==> config.mk <==
export PLATFORM = asap7
export DESIGN_NAME = seq_div
export DESIGN_NICKNAME = d
export VERILOG_FILES = /design/src/rtl/seq_div.sv
export SDC_FILE = /design/constraint.sdc
export NUM_CORES = 1
export LEC_CHECK = 0
export BUFFER_PORTS_ARGS = -buffer_cell BUFx3_ASAP7_75t_R
export CAP_MARGIN = 25
export CELL_PAD_IN_SITES_DETAIL_PLACEMENT = 0
export CELL_PAD_IN_SITES_GLOBAL_PLACEMENT = 1
export CORE_MARGIN = 1
export CORE_UTILIZATION = 43
export CORNER = TC
export CTS_BUF_LIST = BUFx8_ASAP7_75t_R BUFx16f_ASAP7_75t_R
export DETAILED_ROUTE_END_ITERATION = 8
export PLACE_DENSITY_LB_ADDON = 0.1
export SLEW_MARGIN = 20
export SYNTH_ARGS = -nofsm -noshare
export SYNTH_HDL_FRONTEND = slang
export SYNTH_SLANG_ARGS = --single-unit
==> constraint.sdc <==
# times in ps, capacitances in fF
create_clock -name clk -period 320 [get_ports clk]
set_input_delay 0 -clock clk [delete_from_list [all_inputs] [get_ports clk]]
set_output_delay 0 -clock clk [all_outputs]
set_load 0.5 [all_outputs]
==> src/rtl/seq_div.sv <==
// Sequential unsigned restoring divider, one quotient bit per clock, MSB first.
// Optional macro SEQ_DIV_ZERO_DETECT_EN: a zero divisor finishes at once and raises div_by_zero.
module seq_div #(
  parameter int WIDTH = 8
) (
  input  logic             clk,
  input  logic             rst,
  input  logic             start,
  input  logic [WIDTH-1:0] dividend,
  input  logic [WIDTH-1:0] divisor,
  output logic [WIDTH-1:0] quotient,
  output logic [WIDTH-1:0] remainder,
  output logic             busy,
  output logic             done,
  output logic             div_by_zero
);

  localparam int CW = $clog2(WIDTH + 1);

  typedef enum logic [1:0] {
    IDLE,
    CALC,
    FIN
  } state_t;

  state_t           state_q, state_d;
  logic [WIDTH-1:0] dvdShift_q, dvdShift_d;
  logic [WIDTH-1:0] divisor_q, divisor_d;
  logic [WIDTH-1:0] quot_q, quot_d;
  logic [WIDTH:0]   rem_q, rem_d;
  logic [CW-1:0]    count_q, count_d;
  logic [WIDTH-1:0] quotient_q, quotient_d;
  logic [WIDTH-1:0] remainder_q, remainder_d;
  logic             dbz_q, dbz_d;

  logic [WIDTH:0]   shifted;
  logic [WIDTH:0]   remNext;
  logic [WIDTH-1:0] quotNext;
  logic             qBit;
  logic             accept;

  // One restoring step: bring in the next dividend bit, subtract if it fits.
  // The partial remainder is WIDTH+1 bits so the shifted value never overflows.
  always_comb begin
    shifted  = (rem_q << 1) | {{WIDTH{1'b0}}, dvdShift_q[WIDTH-1]};
    qBit     = (shifted >= {1'b0, divisor_q});
    remNext  = qBit ? (shifted - {1'b0, divisor_q}) : shifted;
    quotNext = (quot_q << 1) | {{(WIDTH-1){1'b0}}, qBit};
  end

  assign accept = start && ((state_q == IDLE) || (state_q == FIN));

  always_comb begin
    state_d     = state_q;
    dvdShift_d  = dvdShift_q;
    divisor_d   = divisor_q;
    quot_d      = quot_q;
    rem_d       = rem_q;
    count_d     = count_q;
    quotient_d  = quotient_q;
    remainder_d = remainder_q;
    dbz_d       = dbz_q;

    case (state_q)
      CALC: begin
        dvdShift_d = dvdShift_q << 1;
        rem_d      = remNext;
        quot_d     = quotNext;
        count_d    = count_q - CW'(1);
        if (count_q == CW'(1)) begin
          state_d     = FIN;
          quotient_d  = quotNext;
          remainder_d = remNext[WIDTH-1:0];
          dbz_d       = 1'b0;
        end
      end
      FIN: begin
        state_d = IDLE;
      end
      default: begin
        state_d = IDLE;
      end
    endcase

    // Start is honoured from IDLE and FIN alike, which gives back-to-back operation.
    if (accept) begin
      state_d    = CALC;
      dvdShift_d = dividend;
      divisor_d  = divisor;
      quot_d     = '0;
      rem_d      = '0;
      count_d    = CW'(WIDTH);
`ifdef SEQ_DIV_ZERO_DETECT_EN
      if (divisor == '0) begin
        state_d     = FIN;
        quotient_d  = '1;
        remainder_d = dividend;
        dbz_d       = 1'b1;
      end
`endif
    end
  end

  always_ff @(posedge clk or posedge rst) begin
    if (rst) begin
      state_q     <= IDLE;
      dvdShift_q  <= '0;
      divisor_q   <= '0;
      quot_q      <= '0;
      rem_q       <= '0;
      count_q     <= '0;
      quotient_q  <= '0;
      remainder_q <= '0;
      dbz_q       <= 1'b0;
    end else begin
      state_q     <= state_d;
      dvdShift_q  <= dvdShift_d;
      divisor_q   <= divisor_d;
      quot_q      <= quot_d;
      rem_q       <= rem_d;
      count_q     <= count_d;
      quotient_q  <= quotient_d;
      remainder_q <= remainder_d;
      dbz_q       <= dbz_d;
    end
  end

  assign quotient    = quotient_q;
  assign remainder   = remainder_q;
  assign div_by_zero = dbz_q;
  assign busy        = (state_q == CALC);
  assign done        = (state_q == FIN);

endmodule

# Word-level counts from Yosys, hierarchy flattened
# Index checks and enable logic that the tools add are counted.
# totals
regBits	53
latchBits	0
ramBits	0
rom_bits	0
inputBits	19
word_cells	34
n_memories	0
# classes
addsub	2
multipliers	0
div_mod_pow	0
order_cmp	1
eq_ne	4
shift	0
n_mux	12
bitwise	2
n_reduce_logical	5
# ops
op	n
$mux W8	5
$mux W7	2
$ge A9 B8 Y1	1
$or A9 B1 Y9	1
$mux W4	2
$or A8 B1 Y8	1
$sub A8 B8 Y8	1
$mux W2	3
$eq A4 B1 Y1 const B	1
$sub A4 B1 Y4 const B	1
$ne A3 B1 Y1 const B	1
$eq A2 B1 Y1 const B	1
$eq A2 B2 Y1 const B	1
$logic_not A2 Y1	1
$reduce_and A2 Y1	1
$reduce_bool A2 Y1	1
$logic_and A1 B1 Y1	1
$logic_or A1 B1 Y1	1

# Longest topological paths before layout
# Gate-level depths: netlist of the first run.
# depth
word_depth	5
depth_mapped	9

# Worst setup path before layout of the first run
# Ideal clock, no wire load.
# synth_path
path_type	reg2reg
start	register divisor_q[2]
end	register remainder_q[4], in the netlist remainder[4]
setup_time_ps	8.5
t_arrival_ps	301.4
t_required_ps	311.5
path_slack_ps	10.1
path_stages_with_launch	9
n_path_buf	1
period_less_slack_ps	309.9
path_cell_list	DFFASRHQNx1 INVx1 OA211x2 AOI221x1 AOI22x1 OA21x2 BUFx6f OR3x1 OA211x2
# synth_between
elab_chain_len	2
# synth_lines
element	line	text
from (decl)	28	logic [WIDTH-1:0] divisor_q, divisor_d;
from (signal assigned)	118	divisor_q <= divisor_d;
$sub A8 B8 Y8 / $ge A9 B8 Y1 (equally long branches)	47, 46	
$mux W8 *	47	remNext = qBit ? (shifted - {1'b0, divisor_q}) : shifted;
to (signal assigned)	123	remainder_q <= remainder_d;
to (decl)	33	logic [WIDTH-1:0] remainder_q, remainder_d;
# Mark *: on every way between the ends. The rest lies on a longest branch, timed or not.
# A chain may end at the register's enable or synchronous reset.

# Worst setup path after layout of the first run
# layout_path
start	register rem_q[1]
end	register rem_q[0]
# layout_between
elab_chain_len	5
# layout_lines
element	line	text
from (decl)	30	logic [WIDTH:0] rem_q, rem_d;
from (signal assigned)	120	rem_q <= rem_d;
$or A9 B1 Y9	45	shifted = (rem_q << 1) | {{WIDTH{1'b0}}, dvdShift_q[WIDTH-1]};
$ge A9 B8 Y1	46	qBit = (shifted >= {1'b0, divisor_q});
$mux W8	47	
$mux W8	64	case (state_q)
$mux W8	86	if (accept) begin
# Every way passes these cells. The select of a mux whose other input is x is not followed.

==> out/qor.yml, run 1 <==
status: "finished, violations left"
violations: "hold timing"
skew_ps: 3.14
grt_util_all_layers_pct: 7.38
p_comb_share_pct: 59.6
maxCapViolCount: 0
layout.nets: 434
design.portCount: 38
maxClockFrequency_mhz: 3230
dominantRegCellSynth: "DFFASRHQNx1_ASAP7_75t_R"
critPathMaxStageDelay_ps: 72
clockRootBuffer: "BUFx8_ASAP7_75t_R"
worst_ir_drop_vdd_v: 0.00711
layout-drive-gt1-share_pct: 41.7
dpl_worst_slack_ps: 15.0
pwr-share-clk_pct: 10.0
cell_accounting_for_the_most_synthesized_area: "DFFASRHQNx1_ASAP7_75t_R"
floorplan.core_area_um2: 95.0
final_min_period_over_clock_period_pct: 96.6
cp_num_buf_inv: 1
place_congestion: 0.547
final_antenna_net_count: 0
synthMostInstantiatedCell: "DFFASRHQNx1_ASAP7_75t_R"
power.sequential.fraction_pct: 30.3
clkSinkCount: 53
timing.setup.critical_path_class: "reg2reg"
worst-slew-pin-transition_ps: 227
final-setup-viol-count: 0
chipHeight_um: 11.8
initial_utilization_pct: 43.7
synth.yosys.warnings: 1
vias_per_cell: 6.17
cts_made_buffers: 5
synth_commonest_cells: "DFFASRHQNx1_ASAP7_75t_R (53), INVx1_ASAP7_75t_R (40), AO21x1_ASAP7_75t_R (24)"
grt_overflow: 0
std_cell_rows: 36
flow.area_growth_from_synthesis_pct: 29.9
tritoncts: "built"
timing.final.max_slew_violations: 0
largest_net_degree_at_the_start_of_global_routing: 54
cpMaxStageDelayCell: "DFFASRHQNx1_ASAP7_75t_R"
switching_share_pct: 37.8
fin_ws_ps: 10.8
synth_sequential_area_ratio_pct: 48.4
drt_pass1_iterations: 3
power_report.internal_total_w: 0.000819
yosysTopAreaCellShare_pct: 48.4
cp.arrival_ps: 354
syn_area_per_cell_um2: 0.151
drt-total-wl_um: 811
worst_skew_pair.late_latency_ps: 51
powerDensity_mw_per_mm2: 24400
async_reset_ff_share_pct: 100
die_x_um: 11.8
fp.dieArea_um2: 140
post_synth_inst_count: 275
holdCritPathClass: "in2async"
worstSetupEndpointType: "flip-flop"
grt_setup_unrepaired: "no"
detailed_place_hpwl_um: 573
io_buffer_count: 36
synth.area.top_cells: "DFFASRHQNx1_ASAP7_75t_R (48%), AO21x1_ASAP7_75t_R (5.1%), OA21x2_ASAP7_75t_R (4.4%)"
cts-root-to-sink-buffers: 2
largest_delay_contributor_family_on_the_critical_path: "compound AO/OA/AOI/OAI gates"
first_global_vias: 2748
grt_first_pass_wirelength_mm: 1.32
final_period_minus_worst_setup_slack_ps: 309
num_vias: 3005
timing.setup.tns_ps: 0
worstPathRequired_ps: 365
timing.max_slew.rel_slack_pct: 29.0
cts.htree.levels: 2
route.detailed.wl_per_inst_um: 1.67
post_synthesis_register_bit_count: 53
synth_cell_type_count: 32
cp_cell_sequence: "BUFx3 > XNOR2x2 > AND4x1 > AOI21x1 > OA21x2 > OR3x1 > AO32x1"
antenna_diode_count: 0
cts.clk_slew.worst_paths_ps: 21
timing_hold_violations_final: 5
timing.critical_path.fanout_max: 12
power.static_leakage_nw: 36.1
switching_power_w: 0.000498
detail_route.drc_violations: 0
drt_iter0_markers: 96
mappedNetlistArea_um2: 41.5
fin_hold_ws_ps: -1.80
critical_path.startpoint_type: "flip-flop"
power groups by stage:
stage | sequential, W | clock [W] | combinational [W]
4_1_cts | 0.000401 | 0.000135 | 0.000786
3_5_place_dp | 0.000406 | 0 | 0.000768
2_1_floorplan | 0.000410 | 0 | 0.000603
3_3_place_gp | 0.000405 | 0 | 0.000766
6_report | 0.000400 | 0.000132 | 0.000786
5_1_grt | 0.000407 | 0.000139 | 0.000824
cell type report:
type | instances | area (µm²)
Clock buffer | 5 | 0.875
Clock inverter | 3 | 0.510
Fill cell | 542 | 41.1
Inverter | 41 | 1.85
Multi-Input combinational cell | 166 | 18.5
Sequential cell | 53 | 20.1
Tap cell | 72 | 2.10
Tie cell | 54 | 2.36
Timing Repair Buffer | 93 | 7.68
routing by layer:
layer | vias up | routed length, µm | GRT usage (%)
M7 | - | 0 | 0
M6 | 0 | 0 | 0
M5 | 0 | 21 | 1.81
M4 | 22 | 59 | 1.92
M3 | 118 | 395 | 14.8
M2 | 1709 | 335 | 17.6
M1 | 1156 | - | -
per-stage QoR:
step / util [%] / cell area, µm² / instances / power [W]
2_1_floorplan: - / 43.8 / 327 / 0.00101
3_3_place_gp: 52.6 / 50.0 / 444 / 0.00117
3_5_place_dp: 52.6 / 50.0 / 444 / 0.00117
4_1_cts: 56.6 / 53.8 / 485 / 0.00132
5_1_grt: 56.8 / 53.9 / 487 / 0.00137
6_report: 56.8 / 53.9 / 487 / 0.00132
flip-flops by register name, indices dropped and copies added, names as in the netlist:
signal and count:
state_q 2, quot_q 7, divisor_q 8, count_q 4, remainder 8, dvdShift_q 8
quotient 8, rem_q 8
path summary, 6_finish.rpt:
check / from / endpoint / slack, ps / depth (start not counted)
hold / removal: rst / quotient[4]$_DFFE_PP0P_ / -2 / 2
setup reg to reg: rem_q[1]$_DFFE_PP0P_ / rem_q[0]$_DFFE_PP0P_ / 11 / 7
max in group asynchronous: rst / divisor_q[0]$_DFFE_PP0P_ / 278 / 2
min in group clk: dividend[3] / dvdShift_q[3]$_DFFE_PP0P_ / 0.8 / 4
setup / recovery: rem_q[1]$_DFFE_PP0P_ / rem_q[0]$_DFFE_PP0P_ / 11 / 7
hold reg to reg: remainder[6]$_DFFE_PP0P_ / remainder[6]$_DFFE_PP0P_ / 56 / 1
cells by family after synthesis:
kind of cell    count (synthesis)  synth area share, %
compound gates                 93                 26.0
xor+xnor                       15                 5.80
fa+ha+maj                       2                0.808
buf+inv                        54                 6.92
flops                          53                 48.4
other cells                     2                0.211
simple gates                   56                 11.9
worst register-to-register path, delay by kind of cell, from the launching register on:
kind,cells,stage delay [ps]
buffers and inverters,1,29
and+or+nand+nor,2,76
AOI/OAI and AO/OA,3,95
xor gates and xnor gates,1,31
DFF,1,72
cell usage in the layout (no fill, tap or decap), drive strengths merged, types with 4 or more instances in the layout:
| cell | n |
|---|---|
| BUF | 98 |
| DFFASRHQN | 53 |
| TIEHI | 53 |
| INV | 43 |
| AO21 | 24 |
| NAND2 | 20 |
| OA21 | 18 |
| OA211 | 13 |
| AND2 | 11 |
| AO32 | 10 |
| OAI22 | 9 |
| XNOR2 | 8 |
| OR2 | 8 |
| OR3 | 8 |
| XOR2 | 7 |
| NOR2 | 5 |
| AO22 | 4 |
| OAI21 | 4 |
repair_timing:
action | 4_1_cts | 5_1_grt
hold buffers | 33 | 2
endpoints found under the hold margin | 16 | 2
setup buffers | 0 | 0
endpoints found under the setup margin | 0 | 0
resized for setup | 0 | 0
No activity file was read; power rests on OpenSTA's default activity.
==> run 2: changes to the inputs <==
--- a/config.mk
+++ b/config.mk
@@ -5,7 +5,7 @@
 export SDC_FILE = /design/constraint.sdc
 export NUM_CORES = 1
 export LEC_CHECK = 0
-export BUFFER_PORTS_ARGS = -buffer_cell BUFx3_ASAP7_75t_R
+export BUFFER_PORTS_ARGS = -buffer_cell BUFx2_ASAP7_75t_R
 export CAP_MARGIN = 25
 export CELL_PAD_IN_SITES_DETAIL_PLACEMENT = 0
 export CELL_PAD_IN_SITES_GLOBAL_PLACEMENT = 1
==> out/qor.yml, run 2 (synthesis gave the netlist of run 1 again) <==
status: "finished, final reports clean"
cts-root-to-sink-buffers: 2
holdCritPathClass: "in2reg"
cts_made_buffers: 5
vias_per_cell: 6.11
timing.setup.tns_ps: 0
wl_m4_um: 62
die_x_um: 11.8
timing.final.max_slew_violations: 0
largest_net_degree_at_the_start_of_global_routing: 54
num_vias: 2976
route.detailed.wl_per_inst_um: 1.64
cp_num_buf_inv: 2
post_cts_resized: 0
cts.htree.levels: 2
tritoncts: "built"
timing.critical_path.fanout_max: 5
cpMostUsedCell: "AOI22x1_ASAP7_75t_R"
cp.arrival_ps: 354
first_global_vias: 2705
fillCellCount: 543
flow.area_growth_from_synthesis_pct: 29.5
worstPathRequired_ps: 365
maxClockFrequency_mhz: 3230
topRoutingLayerUsed: "M5"
floorplan.core_area_um2: 95.0
hold_start: "dividend[2]"
grt_overflow: 0
detailed_place_hpwl_um: 572
cts_hold_buf: 30
timing_hold_violations_final: 0
grt_util_all_layers_pct: 7.22
grt_setup_unrepaired: "no"
antenna_diode_count: 0
chipHeight_um: 11.8
final_period_minus_worst_setup_slack_ps: 309
fp.dieArea_um2: 140
power.static_leakage_nw: 35.3
maxCapViolCount: 0
drt-total-wl_um: 798
final-setup-viol-count: 0
layout.cells.most_common: "BUFx2_ASAP7_75t_R"
fin_hold_ws_ps: 1.05
drt_iter0_markers: 76
worst-r2r-cell-count: 8
grt_first_pass_wirelength_mm: 1.29
worst_skew_pair.late_latency_ps: 51
worstReg2RegEnd: "remainder[5]$_DFFE_PP0P_"
cpMaxStageDelayCell: "DFFASRHQNx1_ASAP7_75t_R"
skew_ps: 3.58
initial_utilization_pct: 43.7
critPathMaxStageDelay_ps: 71
powerDensity_mw_per_mm2: 24100
final_antenna_net_count: 0
cts.clk_slew.worst_paths_ps: 22
timing.max_slew.rel_slack_pct: 62.8
worstHoldPathCells: 4
post_cts.repair.setup_buffers: 0
worstSetupEndpointType: "flip-flop"
final_min_period_over_clock_period_pct: 96.7
place_congestion: 0.534
commonest_non_fill_non_tap_cells_in_the_layout: "BUFx2_ASAP7_75t_R (70), DFFASRHQNx1_ASAP7_75t_R (53), TIEHIx1_ASAP7_75t_R (53), INVx1_ASAP7_75t_R (39), AO21x1_ASAP7_75t_R (24)"
r2r_slack_ps: 11
clkSinkCount: 53
worst_ir_drop_vdd_v: 0.00598
largest_delay_contributor_family_on_the_critical_path: "compound AO/OA/AOI/OAI gates"
drt_pass1_iterations: 4
design.portCount: 38
layout-drive-gt1-share_pct: 41.7
std_cell_rows: 36
clockRootBuffer: "BUFx8_ASAP7_75t_R"
critical_path.startpoint_type: "flip-flop"
rr_startpoint: "rem_q[1]$_DFFE_PP0P_"
cp_cell_sequence: "INVx1 > AOI22x1 > AOI221x1 > AOI22x1 > BUFx3 > XOR2x2 > OR3x1 > OA211x2"
worst-slew-pin-transition_ps: 119
min_to: "dvdShift_q[2]$_DFFE_PP0P_"
wl_m3_um: 379
wl_m2_um: 337
timing.setup.critical_path_class: "reg2reg"
layout.nets: 434
detail_route.drc_violations: 0
io_buffer_count: 36
-- run 2: cell count changes in the layout (fill, tap and decap cells not counted) --
cell	delta
BUFx2_ASAP7_75t_R	+35
BUFx3_ASAP7_75t_R	-37
BUFx12f_ASAP7_75t_R	+1
BUFx12_ASAP7_75t_R	+1
-- run 2: how the worst max path moves through the flow --
stage / from / end / slack, ps / cells after the start
6_report: rem_q[1]$_DFFE_PP0P_ / remainder[5]$_DFFE_PP0P_ / 11 / 8
4_1_cts: rem_q[1]$_DFFE_PP0P_ / rem_q[0]$_DFFE_PP0P_ / 13 / 7
3_5_place_dp: rem_q[1]$_DFFE_PP0P_ / rem_q[0]$_DFFE_PP0P_ / 14 / 7
3_3_place_gp: rem_q[1]$_DFFE_PP0P_ / rem_q[0]$_DFFE_PP0P_ / 18 / 7
5_1_grt: rem_q[1]$_DFFE_PP0P_ / remainder[5]$_DFFE_PP0P_ / 2 / 8
2_1_floorplan: divisor_q[2]$_DFFE_PP0P_ / remainder[4]$_DFFE_PP0P_ / 10 / 8
-- run 2: worst min-delay path, delay by kind of cell --
| kind | cells | cell delay [ps] |
|---|---|---|
| buf+inv | 3 | 48 |
| compound gates | 1 | 20 |
-- run 2: power by group --
group          internal [W]  total, W  leakage [nW]  switching [W]
clock network     0.0000595  0.000131          1.57      0.0000720
logic              0.000406  0.000763          24.4       0.000356
registers          0.000333  0.000398          9.31      0.0000650
total              0.000799   0.00129          35.3       0.000493
-- run 2: layer usage --
layer | vias to the layer above | GRT usage (%)
M6 | 0 | 0
M3 | 118 | 14.7
M7 | - | 0
M1 | 1156 | -
M4 | 21 | 2.06
M2 | 1681 | 17.0
M5 | 0 | 1.60
-- run 2: layout make-up --
type | instances | area, µm² | share of cell area (%)
clock inverters | 3 | 0.510 | 0.950
tie cells | 54 | 2.36 | 4.40
multi-input cells | 166 | 18.5 | 34.3
clock buffers | 5 | 0.875 | 1.63
well taps | 72 | 2.10 | 3.91
flip-flops and latches | 53 | 20.1 | 37.4
inverters | 41 | 1.85 | 3.45
repair buffers | 93 | 7.49 | 13.9
-- run 2: stage by stage --
stage,std cells,worst slack (ps),total power [W],instance area (µm²),utilization (%)
global placement,443,17.7,0.00115,49.4,52.0
global route,487,2.39,0.00134,53.7,56.6
CTS,481,13.3,0.00130,53.0,55.7
finish,487,10.6,0.00129,53.7,56.6
detailed placement,443,14.1,0.00116,49.4,52.0
floorplan,327,10.1,0.00101,43.8,-
==> run 3: changes to the inputs <==
--- a/config.mk
+++ b/config.mk
@@ -5,6 +5,7 @@
 export SDC_FILE = /design/constraint.sdc
 export NUM_CORES = 1
 export LEC_CHECK = 0
+export ABC_AREA = 1
 export BUFFER_PORTS_ARGS = -buffer_cell BUFx2_ASAP7_75t_R
 export CAP_MARGIN = 25
 export CELL_PAD_IN_SITES_DETAIL_PLACEMENT = 0
==> out/qor.yml, run 3 <==
fp.dieArea_um2: 148
timing.critical_path.fanout_max: 6
cp_num_buf_inv: 0
synth.area.top_cells: "DFFASRHQNx1_ASAP7_75t_R (45%), OAI21x1_ASAP7_75t_R (6.6%), NOR2x1_ASAP7_75t_R (5.9%)"
detailed_place_hpwl_um: 601
worst-slew-pin-transition_ps: 117
cts-root-to-sink-buffers: 2
wl_m2_um: 320
timing.max_slew.rel_slack_pct: 63.5
syn_area_per_cell_um2: 0.141
async_reset_ff_share_pct: 100
skew_ps: 3.14
timing.setup.critical_path_class: "reg2reg"
maxCapViolCount: 0
fin_ws_ps: 11.6
clockRootBuffer: "BUFx8_ASAP7_75t_R"
post_synth_inst_count: 315
worstSetupEndpointType: "flip-flop"
largest_net_degree_at_the_start_of_global_routing: 54
critical_path.startpoint_type: "flip-flop"
chipHeight_um: 12.2
first_global_vias: 3011
utilization_pct: 55.7
grt_overflow: 0
synth_cell_type_count: 31
route.detailed.wl_per_inst_um: 1.56
yosys.area_share.adder_pct: 0.755
yosysTopAreaCellShare_pct: 45.2
final_antenna_net_count: 0
grt_setup_unrepaired: "no"
synth.yosys.warnings: 1
worst_skew_pair.late_latency_ps: 50
detail_route.drc_violations: 0
holdCritPathClass: "in2reg"
clkSinkCount: 53
synth-xor-area-share_pct: 5.81
timing.setup.tns_ps: 0
cts.htree.levels: 2
top_usage_layer: "M3"
drt-total-wl_um: 822
initial_utilization_pct: 44.1
timing_hold_violations_final: 0
synth-compound-area-share_pct: 21.1
cts_made_buffers: 5
io_buffer_count: 36
num_vias: 3023
layout.cells.most_common: "BUFx2_ASAP7_75t_R"
synth_comb_area_leader: "compound AO/OA/AOI/OAI gates"
final_min_period_over_clock_period_pct: 96.4
synth_commonest_cells: "INVx1_ASAP7_75t_R (57), DFFASRHQNx1_ASAP7_75t_R (53), NOR2x1_ASAP7_75t_R (30)"
wl_m3_um: 425
dpl_worst_slack_ps: 7.14
cp_cell_sequence: "NOR2x1 > AOI21x1 > OAI21x1 > AOI21x1 > OAI21x1 > NAND2x1 > OAI21x1 > AOI21x1"
grt_util_m2_pct: 15.3
critPathMaxStageDelay_ps: 91
grt_util_all_layers_pct: 7.16
mappedNetlistArea_um2: 44.4
worstPathRequired_ps: 350
drt_pass1_iterations: 3
cell_accounting_for_the_most_synthesized_area: "DFFASRHQNx1_ASAP7_75t_R"
grt_first_pass_wirelength_mm: 1.38
design.portCount: 38
place_congestion: 0.537
antenna_diode_count: 0
status: "finished, final reports clean"
final_period_minus_worst_setup_slack_ps: 308
maxClockFrequency_mhz: 3240
layout-drive-gt1-share_pct: 31.0
std_cell_rows: 37
numPlacedInstances: 475
largest_delay_contributor_family_on_the_critical_path: "compound AO/OA/AOI/OAI gates"
synthMostInstantiatedCell: "INVx1_ASAP7_75t_R"
final-setup-viol-count: 0
finish.cell_count_without_fillers: 526
drt_iter0_markers: 32
layout.nets: 471
tritoncts: "built"
gr_m4_demand_resource_pct: 1.88
commonest_non_fill_non_tap_cells_in_the_layout: "BUFx2_ASAP7_75t_R (75), INVx1_ASAP7_75t_R (55), DFFASRHQNx1_ASAP7_75t_R (53), TIEHIx1_ASAP7_75t_R (53), NOR2x1_ASAP7_75t_R (30)"
fillCellCount: 558
synth_simple_gate_area_share_pct: 18.4
cpMaxStageDelayCell: "DFFASRHQNx1_ASAP7_75t_R"
flow.area_growth_from_synthesis_pct: 26.4
cp.arrival_ps: 339
floorplan.core_area_um2: 101
post_synthesis_register_bit_count: 53
cts.clk_slew.worst_paths_ps: 20
dominantRegCellSynth: "DFFASRHQNx1_ASAP7_75t_R"
grt_m3_use_pct: 15.5
timing.final.max_slew_violations: 0
vias_per_cell: 5.75
wl_m4_um: 48
synth_sequential_area_ratio_pct: 45.2
die_x_um: 12.2
## run 3: changes by cell type after synthesis, sizes merged, moves of 5 or more
cell,change
XOR2,+6
NOR2,+30
OAI21,+21
OAI22,-5
OA211,-13
OR3,-7
AND2,-6
OA21,-13
XNOR2,-5
OR2,-8
INV,+18
AND3,+16
AOI21,+16
## run 3: worst min-delay path, delay by kind of cell
kind	cells	cell delay, ps
AOI/OAI and AO/OA	1	20
buffers and inverters	1	24
and+or+nand+nor	1	21
## run 3: repair_timing
| action | in CTS | in global routing |
|---|---|---|
| setup endpoints to repair | 0 | 2 |
| setup buffers | 0 | 2 |
| gates resized for setup | 0 | 1 |
| hold endpoints to repair | 16 | 21 |
| hold buffers | 37 | 2 |
## run 3: per-layer routing
metal | vias to the layer above | share of wire [%]
M1 | 1220 | -
M2 | 1652 | 39
M3 | 121 | 52
M4 | 30 | 5.8
M5 | 0 | 3.3
M6 | 0 | 0
M7 | - | 0
## run 3: layout make-up
| type | instances | area [µm²] | area share, % |
|---|---|---|---|
| Clock buffer | 6 | 1.05 | 1.87 |
| Clock inverter | 2 | 0.160 | 0.285 |
| Inverter | 59 | 2.65 | 4.72 |
| Multi-Input combinational cell | 187 | 20.5 | 36.4 |
| Sequential cell | 53 | 20.1 | 35.8 |
| Tap cell | 74 | 2.16 | 3.84 |
| Tie cell | 54 | 2.36 | 4.20 |
| Timing Repair Buffer | 91 | 7.25 | 12.9 |
## run 3: cells by family after synthesis
| kind of cell | after synthesis |
|---|---|
| AO/OA/AOI/OAI | 84 |
| XOR/XNOR | 16 |
| adder cells (fa/ha/maj) | 2 |
| buffers and inverters | 73 |
| flip-flops | 53 |
| other | 2 |
| AND/OR/NAND/NOR | 85 |
## run 3: worst paths after layout
kind	startpoint	endpoint	slack, ps	cells after the start
worst max-delay path	rem_q[1]$_DFFE_PP0P_	remainder[3]$_DFFE_PP0P_	12	8
worst min-delay path	start	dvdShift_q[7]$_DFFE_PP0P_	1	3
worst max register to register	rem_q[1]$_DFFE_PP0P_	remainder[3]$_DFFE_PP0P_	12	8
worst min register to register	dvdShift_q[3]$_DFFE_PP0P_	dvdShift_q[3]$_DFFE_PP0P_	57	1
max in group asynchronous	rst	dvdShift_q[1]$_DFFE_PP0P_	203	6
min in group asynchronous	rst	remainder[6]$_DFFE_PP0P_	2	4
## run 3: stage by stage
| stage | hold slack (ps) | instance area [µm²] |
|---|---|---|
| 3_5_place_dp | 25.1 | 51.5 |
| 3_3_place_gp | 24.9 | 51.5 |
| 2_1_floorplan | 6.50 | 46.7 |
| 6_report | 1.14 | 56.2 |
| 4_1_cts | 0.134 | 55.4 |
| 5_1_grt | 1.24 | 56.2 |
Power of run 3 is left out: the tool's default activity adds up to more than one toggle a clock period on the data nets, which glitch-free logic cannot reach.
